==> src/rtl/mii_tx_scheduler_if.sv <==
// mii_tx_scheduler_if: config, status and generator-side signals of the MII TX scheduler
interface mii_tx_scheduler_if;
   logic        i_enable;
   logic [15:0] i_num_frames;
   logic [7:0]  i_ipg_cycles;
   logic [15:0] i_stop_data_frame;
   logic        i_stop_data_en;
   logic        i_abort;
   logic [7:0]  i_gen_data;
   logic        o_start;
   logic [7:0]  o_interrupt;
   logic        o_busy;
   logic        o_done;
   logic [15:0] o_frame_count;
   logic        o_timeout;
   modport master (
      output i_enable, i_num_frames, i_ipg_cycles, i_stop_data_frame, i_stop_data_en, i_abort, i_gen_data,
      input  o_start, o_interrupt, o_busy, o_done, o_frame_count, o_timeout
   );
   modport slave (
      input  i_enable, i_num_frames, i_ipg_cycles, i_stop_data_frame, i_stop_data_en, i_abort, i_gen_data,
      output o_start, o_interrupt, o_busy, o_done, o_frame_count, o_timeout
   );
endinterface

==> src/rtl/mii_tx_scheduler.sv <==
// mii_tx_scheduler: frame start sequencing with IPG, frame counting and STOP_DATA injection; MII_SCHED_WATCHDOG_EN adds a per-frame watchdog
module mii_tx_scheduler #(
   parameter logic [7:0] START_CODE       = 8'hFB,
   parameter logic [7:0] TERMINATE_CODE   = 8'hFD,
   parameter logic [7:0] STOP_DATA_CODE   = 8'h02,
   parameter int         MAX_FRAME_CYCLES = 128
) (
   input logic            clk,
   input logic            i_rst,
   mii_tx_scheduler_if.slave bus
);
   typedef enum logic [2:0] {
      S_IDLE, S_ARM, S_WAIT_SOF, S_IN_FRAME, S_IPG, S_DONE
`ifdef MII_SCHED_WATCHDOG_EN
      , S_ERROR
`endif
   } state_t;
   state_t      state_q, state_d;
   logic        en_q, en_d;
   logic [15:0] num_q, num_d;
   logic [7:0]  ipg_q, ipg_d;
   logic [15:0] sdf_q, sdf_d;
   logic        sde_q, sde_d;
   logic [15:0] cnt_q, cnt_d;
   logic [7:0]  gap_q, gap_d;
   logic        inj_q, inj_d;
   logic        sof, term;
`ifdef MII_SCHED_WATCHDOG_EN
   localparam int WDW = $clog2(MAX_FRAME_CYCLES + 1);
   logic [WDW-1:0] wd_q, wd_d;
   logic           timeout_q, timeout_d;
`endif
   assign sof  = bus.i_gen_data == START_CODE;
   assign term = bus.i_gen_data == TERMINATE_CODE;
   // next state, config latching, frame counting and registered injection match
   always_comb begin
      state_d = state_q;
      en_d    = bus.i_enable;
      num_d   = num_q;
      ipg_d   = ipg_q;
      sdf_d   = sdf_q;
      sde_d   = sde_q;
      cnt_d   = cnt_q;
      gap_d   = gap_q;
      case (state_q)
         S_IDLE: if (bus.i_enable && !en_q) begin
            state_d = S_ARM;
            num_d   = bus.i_num_frames;
            ipg_d   = bus.i_ipg_cycles;
            sdf_d   = bus.i_stop_data_frame;
            sde_d   = bus.i_stop_data_en;
            cnt_d   = 16'd0;
         end
         S_ARM:      state_d = S_WAIT_SOF;
         S_WAIT_SOF: if (sof) state_d = S_IN_FRAME;
         S_IN_FRAME: if (term) begin
            cnt_d = cnt_q + 16'd1;
            if (bus.i_abort || (num_q != 16'd0 && cnt_d == num_q)) state_d = S_DONE;
            else if (ipg_q == 8'd0) state_d = S_ARM;
            else begin
               state_d = S_IPG;
               gap_d   = ipg_q - 8'd1;
            end
         end
         S_IPG: begin
            if (bus.i_abort) state_d = S_DONE;
            else if (gap_q == 8'd0) state_d = S_ARM;
            else gap_d = gap_q - 8'd1;
         end
         S_DONE: if (!bus.i_enable) state_d = S_IDLE;
         default: ;
      endcase
`ifdef MII_SCHED_WATCHDOG_EN
      timeout_d = timeout_q;
      wd_d = (state_q == S_ARM) ? '0 : (state_q == S_WAIT_SOF || state_q == S_IN_FRAME) ? wd_q + 1'b1 : wd_q;
      if ((state_q == S_WAIT_SOF || (state_q == S_IN_FRAME && !term)) && wd_q == WDW'(MAX_FRAME_CYCLES - 1)) begin
         state_d   = S_ERROR;
         timeout_d = 1'b1;
      end
`endif
      inj_d = sde_d && cnt_d == sdf_d && (state_d == S_ARM || state_d == S_WAIT_SOF || state_d == S_IN_FRAME);
   end
   // state and datapath registers
   always_ff @(posedge clk) begin
      if (i_rst) begin
         state_q <= S_IDLE;
         en_q    <= 1'b0;
         num_q   <= 16'd0;
         ipg_q   <= 8'd0;
         sdf_q   <= 16'd0;
         sde_q   <= 1'b0;
         cnt_q   <= 16'd0;
         gap_q   <= 8'd0;
         inj_q   <= 1'b0;
`ifdef MII_SCHED_WATCHDOG_EN
         wd_q      <= '0;
         timeout_q <= 1'b0;
`endif
      end else begin
         state_q <= state_d;
         en_q    <= en_d;
         num_q   <= num_d;
         ipg_q   <= ipg_d;
         sdf_q   <= sdf_d;
         sde_q   <= sde_d;
         cnt_q   <= cnt_d;
         gap_q   <= gap_d;
         inj_q   <= inj_d;
`ifdef MII_SCHED_WATCHDOG_EN
         wd_q      <= wd_d;
         timeout_q <= timeout_d;
`endif
      end
   end
   assign bus.o_start       = state_q == S_ARM;
   assign bus.o_busy        = state_q == S_ARM || state_q == S_WAIT_SOF || state_q == S_IN_FRAME || state_q == S_IPG;
   assign bus.o_done        = state_q == S_DONE;
   assign bus.o_interrupt   = inj_q ? STOP_DATA_CODE : 8'h00;
   assign bus.o_frame_count = cnt_q;
`ifdef MII_SCHED_WATCHDOG_EN
   assign bus.o_timeout = timeout_q;
`else
   assign bus.o_timeout = 1'b0;
`endif
endmodule

==> src/flat_wrapper.sv <==
// flat-port wrapper written by rule: the top's interface ports become plain ports
module mii_tx_scheduler_flat 
#(
   parameter logic [7:0] START_CODE       = 8'hFB,
   parameter logic [7:0] TERMINATE_CODE   = 8'hFD,
   parameter logic [7:0] STOP_DATA_CODE   = 8'h02,
   parameter int         MAX_FRAME_CYCLES = 128
)
  (clk, i_rst, bus_i_enable, bus_i_num_frames, bus_i_ipg_cycles, bus_i_stop_data_frame, bus_i_stop_data_en, bus_i_abort, bus_i_gen_data, bus_o_start, bus_o_interrupt, bus_o_busy, bus_o_done, bus_o_frame_count, bus_o_timeout);
  mii_tx_scheduler_if bus_i ();
  input logic clk;
  input logic i_rst;
  input wire logic [$bits(bus_i.i_enable)-1:0] bus_i_enable;
  input wire logic [$bits(bus_i.i_num_frames)-1:0] bus_i_num_frames;
  input wire logic [$bits(bus_i.i_ipg_cycles)-1:0] bus_i_ipg_cycles;
  input wire logic [$bits(bus_i.i_stop_data_frame)-1:0] bus_i_stop_data_frame;
  input wire logic [$bits(bus_i.i_stop_data_en)-1:0] bus_i_stop_data_en;
  input wire logic [$bits(bus_i.i_abort)-1:0] bus_i_abort;
  input wire logic [$bits(bus_i.i_gen_data)-1:0] bus_i_gen_data;
  output wire logic [$bits(bus_i.o_start)-1:0] bus_o_start;
  output wire logic [$bits(bus_i.o_interrupt)-1:0] bus_o_interrupt;
  output wire logic [$bits(bus_i.o_busy)-1:0] bus_o_busy;
  output wire logic [$bits(bus_i.o_done)-1:0] bus_o_done;
  output wire logic [$bits(bus_i.o_frame_count)-1:0] bus_o_frame_count;
  output wire logic [$bits(bus_i.o_timeout)-1:0] bus_o_timeout;
  assign bus_i.i_enable = bus_i_enable;
  assign bus_i.i_num_frames = bus_i_num_frames;
  assign bus_i.i_ipg_cycles = bus_i_ipg_cycles;
  assign bus_i.i_stop_data_frame = bus_i_stop_data_frame;
  assign bus_i.i_stop_data_en = bus_i_stop_data_en;
  assign bus_i.i_abort = bus_i_abort;
  assign bus_i.i_gen_data = bus_i_gen_data;
  assign bus_o_start = bus_i.o_start;
  assign bus_o_interrupt = bus_i.o_interrupt;
  assign bus_o_busy = bus_i.o_busy;
  assign bus_o_done = bus_i.o_done;
  assign bus_o_frame_count = bus_i.o_frame_count;
  assign bus_o_timeout = bus_i.o_timeout;
  mii_tx_scheduler #(.START_CODE(START_CODE), .TERMINATE_CODE(TERMINATE_CODE), .STOP_DATA_CODE(STOP_DATA_CODE), .MAX_FRAME_CYCLES(MAX_FRAME_CYCLES)) u_core (.clk(clk), .i_rst(i_rst), .bus(bus_i));
endmodule
==> config.mk <==
export PLATFORM = ihp-sg13g2
export DESIGN_NAME = mii_tx_scheduler_flat
export DESIGN_NICKNAME = d
export VERILOG_FILES = /design/src/rtl/mii_tx_scheduler_if.sv /design/src/rtl/mii_tx_scheduler.sv /design/src/flat_wrapper.sv
export SDC_FILE = /design/constraint.sdc
export NUM_CORES = 1
export LEC_CHECK = 0
export ABC_AREA = 1
export BUFFER_PORTS_ARGS = -buffer_cell sg13g2_buf_2
export CORE_MARGIN = 30
export CORE_UTILIZATION = 30
export CTS_CLUSTER_SIZE = 4
export DETAILED_ROUTE_END_ITERATION = 12
export PLACE_DENSITY = 0.48
export SYNTH_ARGS = -nofsm -noshare
export SYNTH_HDL_FRONTEND = slang
export SYNTH_SLANG_ARGS = --single-unit
==> constraint.sdc <==
create_clock -name clk -period 5.7 [get_ports clk]
set_clock_uncertainty 0.1 [all_clocks]
set_input_delay 1.71 -clock clk [delete_from_list [all_inputs] [get_ports clk]]
set_output_delay 1.71 -clock clk [all_outputs]
set_load 0.01 [all_outputs]
==> results of run 1 <==
-- tightest hold or removal path, cell delays in order (launching register included) --
cell and delay [ns]:
dfrbpq_1 0.18, inv_1 0.05, a21oi_1 0.05
-- routing by layer --
layer	part of all wire, %	GRT usage, %	vias to the layer above
Metal1	-	-	2164
Metal2	55	12.0	1705
Metal3	44	7.96	36
Metal4	0.92	0	0
Metal5	0	0	-
-- state kept, by name, summed over array words and instances, names as in the netlist --
| signal | cells |
|---|---|
| u_core.bus.o_frame_count | 16 |
| u_core.num_q | 16 |
| u_core.state_q | 3 |
| u_core.en_q | 1 |
| u_core.ipg_q | 8 |
| u_core.sdf_q | 16 |
| u_core.gap_q | 8 |
| u_core.inj_q | 1 |
| u_core.sde_q | 1 |
-- final timing paths --
path | endpoint | slack [ns] | cells after the start
max | u_core.inj_q | 2.16 | 20
min | u_core.num_q[1] | 0.21 | 2
max reg2reg | u_core.gap_q[3] | 2.94 | 19
min reg2reg | u_core.num_q[1] | 0.21 | 2
-- kinds of logic after synthesis --
| family | Yosys count | synth area share (%) |
|---|---|---|
| and+or+nand+nor | 265 | 29.0 |
| DFF | 70 | 43.6 |
| buffers and inverters | 101 | 8.79 |
| xor gates and xnor gates | 29 | 5.35 |
| AOI/OAI and AO/OA | 111 | 13.1 |
| other | 2 | 0.185 |
-- cells in the mapped netlist, types with 11 or more instances --
| master | number |
|---|---|
| a21oi_1 | 40 |
| buf_1 | 32 |
| dfrbpq_1 | 70 |
| inv_1 | 63 |
| nand2_1 | 77 |
| nand2_2 | 14 |
| nand2b_1 | 26 |
| nand3_1 | 39 |
| nor2_1 | 60 |
| o21ai_1 | 62 |
| xnor2_1 | 18 |
| xor2_1 | 11 |
-- where the power goes --
group	total (W)	internal, W	switching, W
Sequential	0.000712	0.000703	0.00000887
Clock	0.000603	0.000425	0.000177
Combinational	0.000142	0.0000577	0.0000838
-- cell type report --
cell class,count,area (um^2)
clock buffers,17,749
clock inverters,10,54.4
fillers,1706,15900
inverters,63,343
multi-input cells,405,3730
flip-flops and latches,70,3430
tie cells,78,566
repair buffers,100,856
-- cells in the final DEF (no fill, tap or decap) --
master,instances
nor2_1,60
and2_1,6
nor2b_2,10
nor2_2,1
nand2b_1,26
o21ai_1,62
nand3b_1,1
xnor2_1,18
tiehi,70
buf_2,72
and3_1,2
a221oi_1,1
nor3_1,7
xor2_1,11
nor2b_1,6
inv_1,73
nand2b_2,1
nor3_2,3
nand3_1,39
buf_16,16
dfrbpq_1,70
nor4_1,4
nand4_1,8
buf_1,28
a22oi_1,7
nand2_2,14
a21o_1,1
a21oi_1,40
buf_8,1
nand2_1,77
tielo,8
-- through the flow --
stage / worst slack [ns] / area (um^2) / cells
3_5_place_dp: 1.83 / 8920 / 716
5_1_grt: 1.77 / 9730 / 743
4_1_cts: 2.13 / 9730 / 743
3_3_place_gp: 1.92 / 8920 / 716
6_report: 2.16 / 9730 / 743
2_1_floorplan: 2.33 / 8420 / 654
==> impl_metrics.py, run 1 <==
metrics = {
    "global_route": {
        "antenna_found_initial": 0,
        "grt_max_degree": 17,
        "grt-ovfl-total": 0,
        "gr-usage-all-layers_pct": 4.88,
        "grt_pass1_wl_um": 26700,
        "grt_pass1_vias": 3916,
    },
    "route": {
        "ant_nets": 0,
        "route.metal4.wl_um": 165,
        "vias_per_cell": 5.26,
        "vias": 3905,
        "drtPass1Iterations": 4,
        "wl_metal2_um": 9880,
        "drcViolationCount": 0,
        "drt_iter0_drc": 121,
        "routed-wl-metal3_um": 7820,
        "avgRoutedWirePerCell_um": 24.0,
        "wl_um": 17900,
    },
    "sta": {
        "layout_min_cycle_time_ns": 3.54,
        "slew_headroom_pct": 82.5,
        "setup_viol": 0,
        "fin_setup_tns_ns": 0,
        "hold_ws_ns": 0.209,
        "fin_crit_sh_pct": 62.2,
        "fmax_ghz": 0.282,
        "hold_violations": 0,
        "drv_fanout": 1,
        "worst_pin_slew_ns": 0.438,
        "slew_violations": 0,
        "rsz0062_at_grt": "false",
    },
    "finish": {
        "final_layout_size_suffix_gt1_share_pct": 15.9,
        "antenna_cells": 0,
        "syn_to_final_growth_pct": 23.7,
        "layout.nets": 788,
        "finish.utilization_pct": 38.0,
    },
    "power_and_ir_drop": {
        "power_density_mw_per_mm2": 150,
        "ir_drop_v": 0.00169,
        "finalPower_w": 0.00146,
        "leakage_nw": 1030,
    },
    "critical_path": {
        "crit_path_max_incr_delay_ns": 0.26,
        "crit_chain": "buf_2 -> nand2_1 -> nor3_1 -> nand2_1 -> a21oi_1 -> inv_1 -> nor2_1 -> inv_1 -> buf_1 -> nand2_1 -> o21ai_1 -> xnor2_1 -> nor2_1 -> nand3_1 -> nor2_1 -> nor2b_1 -> nand3_1 -> nor2b_1 -> nand3_1 -> nor2b_2",
        "path_buf_inv": 4,
        "crit_family": "simple AND/OR/NAND/NOR gates",
        "path_max_fanout": 8,
        "worstSetupStartpoint": "bus_i_gen_data[0]",
        "rr_startpoint": "u_core.bus.o_frame_count[0]",
        "critPathLaunchType": "input pin",
        "critPathKind": "in2reg",
        "crit_required_ns": 5.77,
        "cp-end-kind": "flip-flop",
        "cp.arrival_ns": 3.61,
        "cpMaxStageDelayCell": "a21oi_1",
    },
    "synthesis": {
        "ys_types": 32,
        "dominantRegCellSynth": "dfrbpq_1",
        "synth_top_area_share_pct": 43.6,
        "synth_cells": 578,
        "ys_seq_area_share_pct": 43.6,
        "synth_top_area_cell": "dfrbpq_1",
        "ys_warn_count": 1,
        "yosys-top-cells-area": "dfrbpq_1, o21ai_1, nand2_1, nor2_1, a21oi_1",
        "ys_ff_latch": 70,
        "syn_area_mm2": 0.00786,
        "avgSynthCellArea_um2": 13.6,
    },
    "run_status": {
        "violations": "fanout limit",
        "status": "complete, but fails checks",
    },
    "floorplan": {
        "die_w_um": 222,
        "io_pins": 81,
        "num_rows": 42,
        "fp.dieH_um": 222,
        "initial_core_util_pct": 30.7,
        "nWellTaps": 0,
        "core_area_mm2": 0.0256,
        "die_area_mm2": 0.0492,
    },
    "placed_design": {
        "gp_congestion": 0.530,
        "hpwl_um": 14800,
        "port_buffers": 72,
    },
    "cts": {
        "clkTransAtPathRegs_ns": 0.03,
        "cts_buffers": 17,
        "htreeDepth": 4,
        "cts_tree": "done",
        "cts_max_path_buffers": 2,
        "postCtsHoldBufs": 0,
        "root_buffer": "buf_8",
        "cts.sinks": 70,
        "cts-resized-gates": 0,
        "clk_latency_ns": 0.30,
        "cts_setup_buffers": 0,
    },
    "job": {
        "maxCapViolations": 0,
    },
    "worst_hold_path": {
        "hold_class": "reg2reg",
        "hold_start": "u_core.num_q[1]",
    },
}
Power figures use the tool's default switching activity.
==> run 2, diff against run 1 <==
ABC_AREA = 0   (was 1)
PLACE_DENSITY = 0.47   (was 0.48)
clock period = 3.6 ns   (was 5.7 ns; I/O delays follow)
==> run 2 against run 1 <==
The run still ends with fanout limit unresolved. Die area rose by 6.1%. Sequential share of layout area fell by 1.5 points. Cell count fell by 0.94%. Critical path depth fell by 8. Power rose by 54%. Critical path type unchanged. Largest cell class unchanged.
==> impl_metrics.py, run 2 <==
metrics = {
    "synthesis": {
        "yosys-top-cells-area": "dfrbpq_1, nand2_1, a21oi_1, mux2_1, nor2_1",
        "synth_commonest_cells": "nand2_1, dfrbpq_1, a21oi_1",
        "ys_types": 34,
        "ys_ff_latch": 70,
        "dominantRegCellSynth": "dfrbpq_1",
        "synth_most_common_cell": "nand2_1",
        "syn_area_mm2": 0.00852,
        "ys_warn_count": 1,
        "ys_seq_area_share_pct": 40.2,
        "synth_cells": 580,
        "synth_top_area_share_pct": 40.2,
        "avgSynthCellArea_um2": 14.7,
        "synth_top_area_cell": "dfrbpq_1",
    },
    "sta": {
        "fin_crit_sh_pct": 75.3,
        "setup_ws_ns": 0.890,
        "drv_fanout": 1,
        "setup_viol": 0,
        "hold_violations": 0,
        "worst_pin_slew_ns": 0.435,
        "slew_violations": 0,
        "fmax_ghz": 0.369,
        "layout_min_cycle_time_ns": 2.71,
        "hold_ws_ns": 0.201,
        "fin_setup_tns_ns": 0,
        "slew_headroom_pct": 82.6,
        "rsz0062_at_grt": "false",
    },
    "cts": {
        "cts.sinks": 70,
        "clkTransAtPathRegs_ns": 0.03,
        "clk_latency_ns": 0.31,
        "cts_tree": "done",
        "postCtsHoldBufs": 0,
        "cts_max_path_buffers": 2,
        "root_buffer": "buf_8",
        "htreeDepth": 4,
        "cts-resized-gates": 0,
        "cts_setup_buffers": 0,
        "cts_buffers": 17,
    },
    "finish": {
        "fillers": 1854,
        "stdcell_area_mm2": 0.0101,
        "syn_to_final_growth_pct": 19.0,
        "antenna_cells": 0,
        "multi_input_area_mm2": 0.00432,
        "final_cell_mix": "nand2_1, buf_2, dfrbpq_1, tiehi, a21oi_1",
        "layout.nets": 781,
        "final_common_cell": "nand2_1",
        "final_layout_size_suffix_gt1_share_pct": 13.2,
        "regArea_mm2": 0.00343,
    },
    "critical_path": {
        "endpoint": "u_core.inj_q",
        "rrSetupSlack_ns": 1.12,
        "rr_worst_depth": 10,
        "rr_endpoint": "u_core.gap_q[1]",
        "worstSetupStartpoint": "bus_i_gen_data[0]",
        "cp-end-kind": "flip-flop",
        "crit_required_ns": 3.68,
        "rr_startpoint": "u_core.bus.o_frame_count[0]",
        "path_max_fanout": 8,
        "cp.arrival_ns": 2.79,
        "critPathKind": "in2reg",
        "critPathLaunchType": "input pin",
    },
    "route": {
        "drcViolationCount": 0,
        "vias": 4153,
        "vias_per_cell": 5.64,
        "ant_nets": 0,
        "avgRoutedWirePerCell_um": 26.9,
        "drt_iter0_drc": 161,
        "drtPass1Iterations": 5,
        "wl_um": 19800,
    },
    "floorplan": {
        "die_w_um": 229,
        "num_rows": 44,
        "nWellTaps": 0,
        "die_area_mm2": 0.0522,
        "core_area_mm2": 0.0279,
        "initial_core_util_pct": 30.5,
        "io_pins": 81,
        "fp.dieH_um": 229,
    },
    "global_route": {
        "grt_max_degree": 17,
        "grt_pass1_vias": 4386,
        "grt-ovfl-total": 0,
        "grt_pass1_wl_um": 30100,
        "gr-usage-all-layers_pct": 5.19,
        "antenna_found_initial": 0,
    },
    "run_status": {
        "violations": "fanout limit",
        "status": "complete, but fails checks",
    },
    "placed_design": {
        "port_buffers": 72,
        "gp_congestion": 0.526,
        "dp_slack_ns": 0.568,
        "placed_area_mm2": 0.00934,
        "hpwl_um": 16400,
    },
    "power_and_ir_drop": {
        "leakage_nw": 1150,
        "ir_drop_v": 0.00386,
        "power_density_mw_per_mm2": 221,
    },
    "job": {
        "maxCapViolations": 0,
    },
    "worst_hold_path": {
        "hold_class": "reg2reg",
    },
}
## run 2: cell count changes after synthesis, sizes merged, moves of 7 or more
cell / delta
nor3: +10
nor2: -11
xor2: +8
nand3: -19
and2: +21
mux2: +20
inv: -44
nor4: +10
a21oi: +17
o21ai: -24
nand2b: -17
buf: +18
and4: +7
nand2: -12
## run 2: cell type report
class	instances	area share (%)
timing repair buffer	109	9.09
inverter	19	1.02
tie	78	5.58
clock inverter	10	0.537
sequential	70	33.8
clock buffer	17	7.39
multi-input combinational	433	42.6
## run 2: how the worst min path moves through the flow
stage                         start               to  slack (ns)  depth (start not counted)
floorplan              u_core.sde_q     u_core.sde_q        0.18                          2
global placement       u_core.sde_q     u_core.sde_q        0.20                          2
detailed placement     u_core.sde_q     u_core.sde_q        0.20                          2
CTS                    u_core.sde_q     u_core.sde_q        0.21                          2
global route        u_core.ipg_q[2]  u_core.gap_q[2]        0.16                          2
finish                 u_core.sde_q     u_core.sde_q        0.20                          2
## run 2: kinds of logic (layout without fill, tap and decap cells)
group / after synthesis / after routing / synth area share, %
AO/OA/AOI/OAI: 107 / 107 / 12.2
buffers and inverters: 75 / 155 / 8.92
flip-flops: 70 / 70 / 40.2
multiplexers: 20 / 20 / 4.26
other: 2 / 78 / 0.170
AND/OR/NAND/NOR: 270 / 270 / 28.1
XOR/XNOR: 36 / 36 / 6.13
## run 2: metrics by stage
step                      std cells  utilization [%]  power (W)
final                           736             36.3    0.00225
after global routing            736             36.3    0.00234
after CTS                       736             36.3    0.00227
after detailed placement        709             33.4    0.00130
after global placement          709             33.4    0.00129
after floorplan                 656                -    0.00124
## run 2: critical path, cell delays in order
cell     delay [ns]
buf_2          0.05
nand4_1        0.18
or3_1          0.22
or2_1          0.21
buf_1          0.18
buf_1          0.12
nor2_1         0.07
o21ai_1        0.11
xor2_1         0.11
nand4_1        0.12
or3_1          0.20
nor4_2         0.13
## run 2: power by group
part,internal [W],total (W),switching [W]
Combinational,0.0000791,0.000180,0.000101
Clock,0.000674,0.000959,0.000284
Sequential,0.00109,0.00111,0.0000148
## run 2: routing by layer
layer / track usage [%] / vias to the layer above / wire length (um)
Metal4: 0.312 / 4 / 593
Metal3: 8.29 / 78 / 8610
Metal5: 0 / - / 11
Metal2: 12.6 / 1823 / 10600
Metal1: - / 2248 / -
==> run 3, diff against run 2 <==
PLACE_DENSITY = 0.49   (was 0.47)
clock period = 2.37 ns   (was 3.6 ns; I/O delays follow)
==> run 3 against run 2 <==
The flow still finishes with violations (fanout limit). Cell count grew 5.0%. Power grew 53%. Non-clock buffer count grew 37. Clock power up 52%. Critical path type is now reg2reg. Highest routed layer is now Metal4.
==> impl_metrics.py, run 3 (synthesis results as in run 2) <==
metrics = {
    "critical_path": {
        "crit_required_ns": 2.44,
        "rr_startpoint": "u_core.bus.o_frame_count[9]",
        "critPathKind": "reg2reg",
        "cp-end-kind": "flip-flop",
        "rr_worst_depth": 11,
        "worstSetupStartpoint": "u_core.bus.o_frame_count[9]",
        "endpoint": "u_core.gap_q[5]",
        "rr_endpoint": "u_core.gap_q[5]",
        "rrSetupSlack_ns": 0.19,
        "critPathLaunchType": "flip-flop",
        "path_max_fanout": 8,
        "cp.arrival_ns": 2.24,
    },
    "sta": {
        "drv_fanout": 1,
        "rsz0062_at_grt": "false",
        "worst_pin_slew_ns": 0.292,
        "fmax_ghz": 0.459,
        "fin_setup_tns_ns": 0,
        "fin_crit_sh_pct": 91.8,
        "setup_ws_ns": 0.193,
        "slew_headroom_pct": 88.4,
        "setup_viol": 0,
        "layout_min_cycle_time_ns": 2.18,
        "hold_violations": 0,
        "slew_violations": 0,
    },
    "finish": {
        "layout.nets": 818,
        "multi_input_area_mm2": 0.00433,
        "fin_cells": 773,
        "fillers": 1860,
        "final_cell_mix": "nand2_1, buf_2, dfrbpq_1, tiehi, buf_1",
        "final_layout_size_suffix_gt1_share_pct": 14.0,
        "stdcell_area_mm2": 0.0105,
        "syn_to_final_growth_pct": 23.0,
        "final_common_cell": "nand2_1",
        "finish.utilization_pct": 37.5,
        "antenna_cells": 0,
        "regArea_mm2": 0.00343,
    },
    "placed_design": {
        "numPlacedInstances": 745,
        "placed_area_mm2": 0.00966,
        "gp_congestion": 0.522,
        "hpwl_um": 16800,
        "dp_slack_ns": -0.0421,
        "port_buffers": 72,
    },
    "route": {
        "drcViolationCount": 0,
        "avgRoutedWirePerCell_um": 26.1,
        "drt_iter0_drc": 179,
        "drtPass1Iterations": 4,
        "ant_nets": 0,
        "vias_per_cell": 5.52,
        "wl_um": 20200,
        "vias": 4269,
    },
    "floorplan": {
        "nWellTaps": 0,
        "die_area_mm2": 0.0522,
        "initial_core_util_pct": 30.5,
        "fp.dieH_um": 229,
        "io_pins": 81,
        "num_rows": 44,
        "core_area_mm2": 0.0279,
        "die_w_um": 229,
    },
    "global_route": {
        "grt_max_degree": 17,
        "grt_pass1_vias": 4574,
        "antenna_found_initial": 0,
        "grt_pass1_wl_um": 30600,
        "gr-usage-all-layers_pct": 5.26,
        "grt-ovfl-total": 0,
    },
    "worst_hold_path": {
        "hold_class": "reg2reg",
        "whs_path_depth": 2,
    },
    "run_status": {
        "status": "complete, but fails checks",
        "violations": "fanout limit",
    },
    "cts": {
        "htreeDepth": 4,
        "cts_buffers": 17,
        "postCtsHoldBufs": 0,
        "clk_latency_ns": 0.30,
        "clkTransAtPathRegs_ns": 0.03,
        "cts_max_path_buffers": 2,
        "cts_tree": "done",
        "root_buffer": "buf_8",
        "cts.sinks": 70,
    },
    "power_and_ir_drop": {
        "ir_drop_v": 0.0125,
        "leakage_nw": 1130,
        "power_density_mw_per_mm2": 327,
    },
    "job": {
        "maxCapViolations": 0,
    },
}
[run 3: cell count changes in the layout (fill, tap and decap cells not counted), sizes merged]
cell / before / now
buf: 126 / 163
[run 3: layer usage]
metal / vias to the layer above / GRT usage [%] / routed length (um)
Metal1: 2320 / - / -
Metal2: 1888 / 13.2 / 11200
Metal3: 61 / 8.38 / 8690
Metal4: 0 / 0 / 318
Metal5: - / 0 / 0
[run 3: final cells by class]
class                      instances  share of cell area, %
clock buffer                      17                   7.15
inverter                          19                  0.986
clock inverter                    10                  0.519
sequential                        70                   32.7
timing repair buffer             146                   12.0
tie                               78                   5.40
multi-input combinational        433                   41.3
[run 3: repair_timing]
action                                  4_1_cts  5_1_grt
endpoints found under the setup margin        0        4
setup buffers                                 0        1
resized for setup                             0        1
[run 3: metrics by stage]
stage / hold slack [ns] / power (W)
final: 0.215 / 0.00343
after floorplan: 0.181 / 0.00189
after CTS: 0.217 / 0.00347
after detailed placement: 0.202 / 0.00199
after global routing: 0.230 / 0.00355
after global placement: 0.197 / 0.00198
[run 3: how the worst min path moves through the flow]
stage,from,endpoint
global route,u_core.num_q[11],u_core.num_q[11]
detailed placement,u_core.sde_q,u_core.sde_q
floorplan,u_core.sde_q,u_core.sde_q
finish,u_core.num_q[11],u_core.num_q[11]
global placement,u_core.sde_q,u_core.sde_q
CTS,u_core.num_q[11],u_core.num_q[11]
[run 3: worst max-delay path, cell delays in order, from the launching register on]
cell and delay (ns):
dfrbpq_1 0.29, buf_2 0.15, and4_1 0.18, and4_1 0.20
buf_1 0.12, nor3_1 0.05, or4_1 0.23, o21ai_1 0.09
nor4_2 0.12, nor2_1 0.25, a21oi_1 0.15, o21ai_1 0.10
[run 3: report_power, final]
group / internal, W / switching [W] / total [W]
sequential: 0.00166 / 0.0000227 / 0.00168
combinational: 0.000132 / 0.000159 / 0.000292
clock: 0.00102 / 0.000433 / 0.00146
total: 0.00281 / 0.000615 / 0.00343
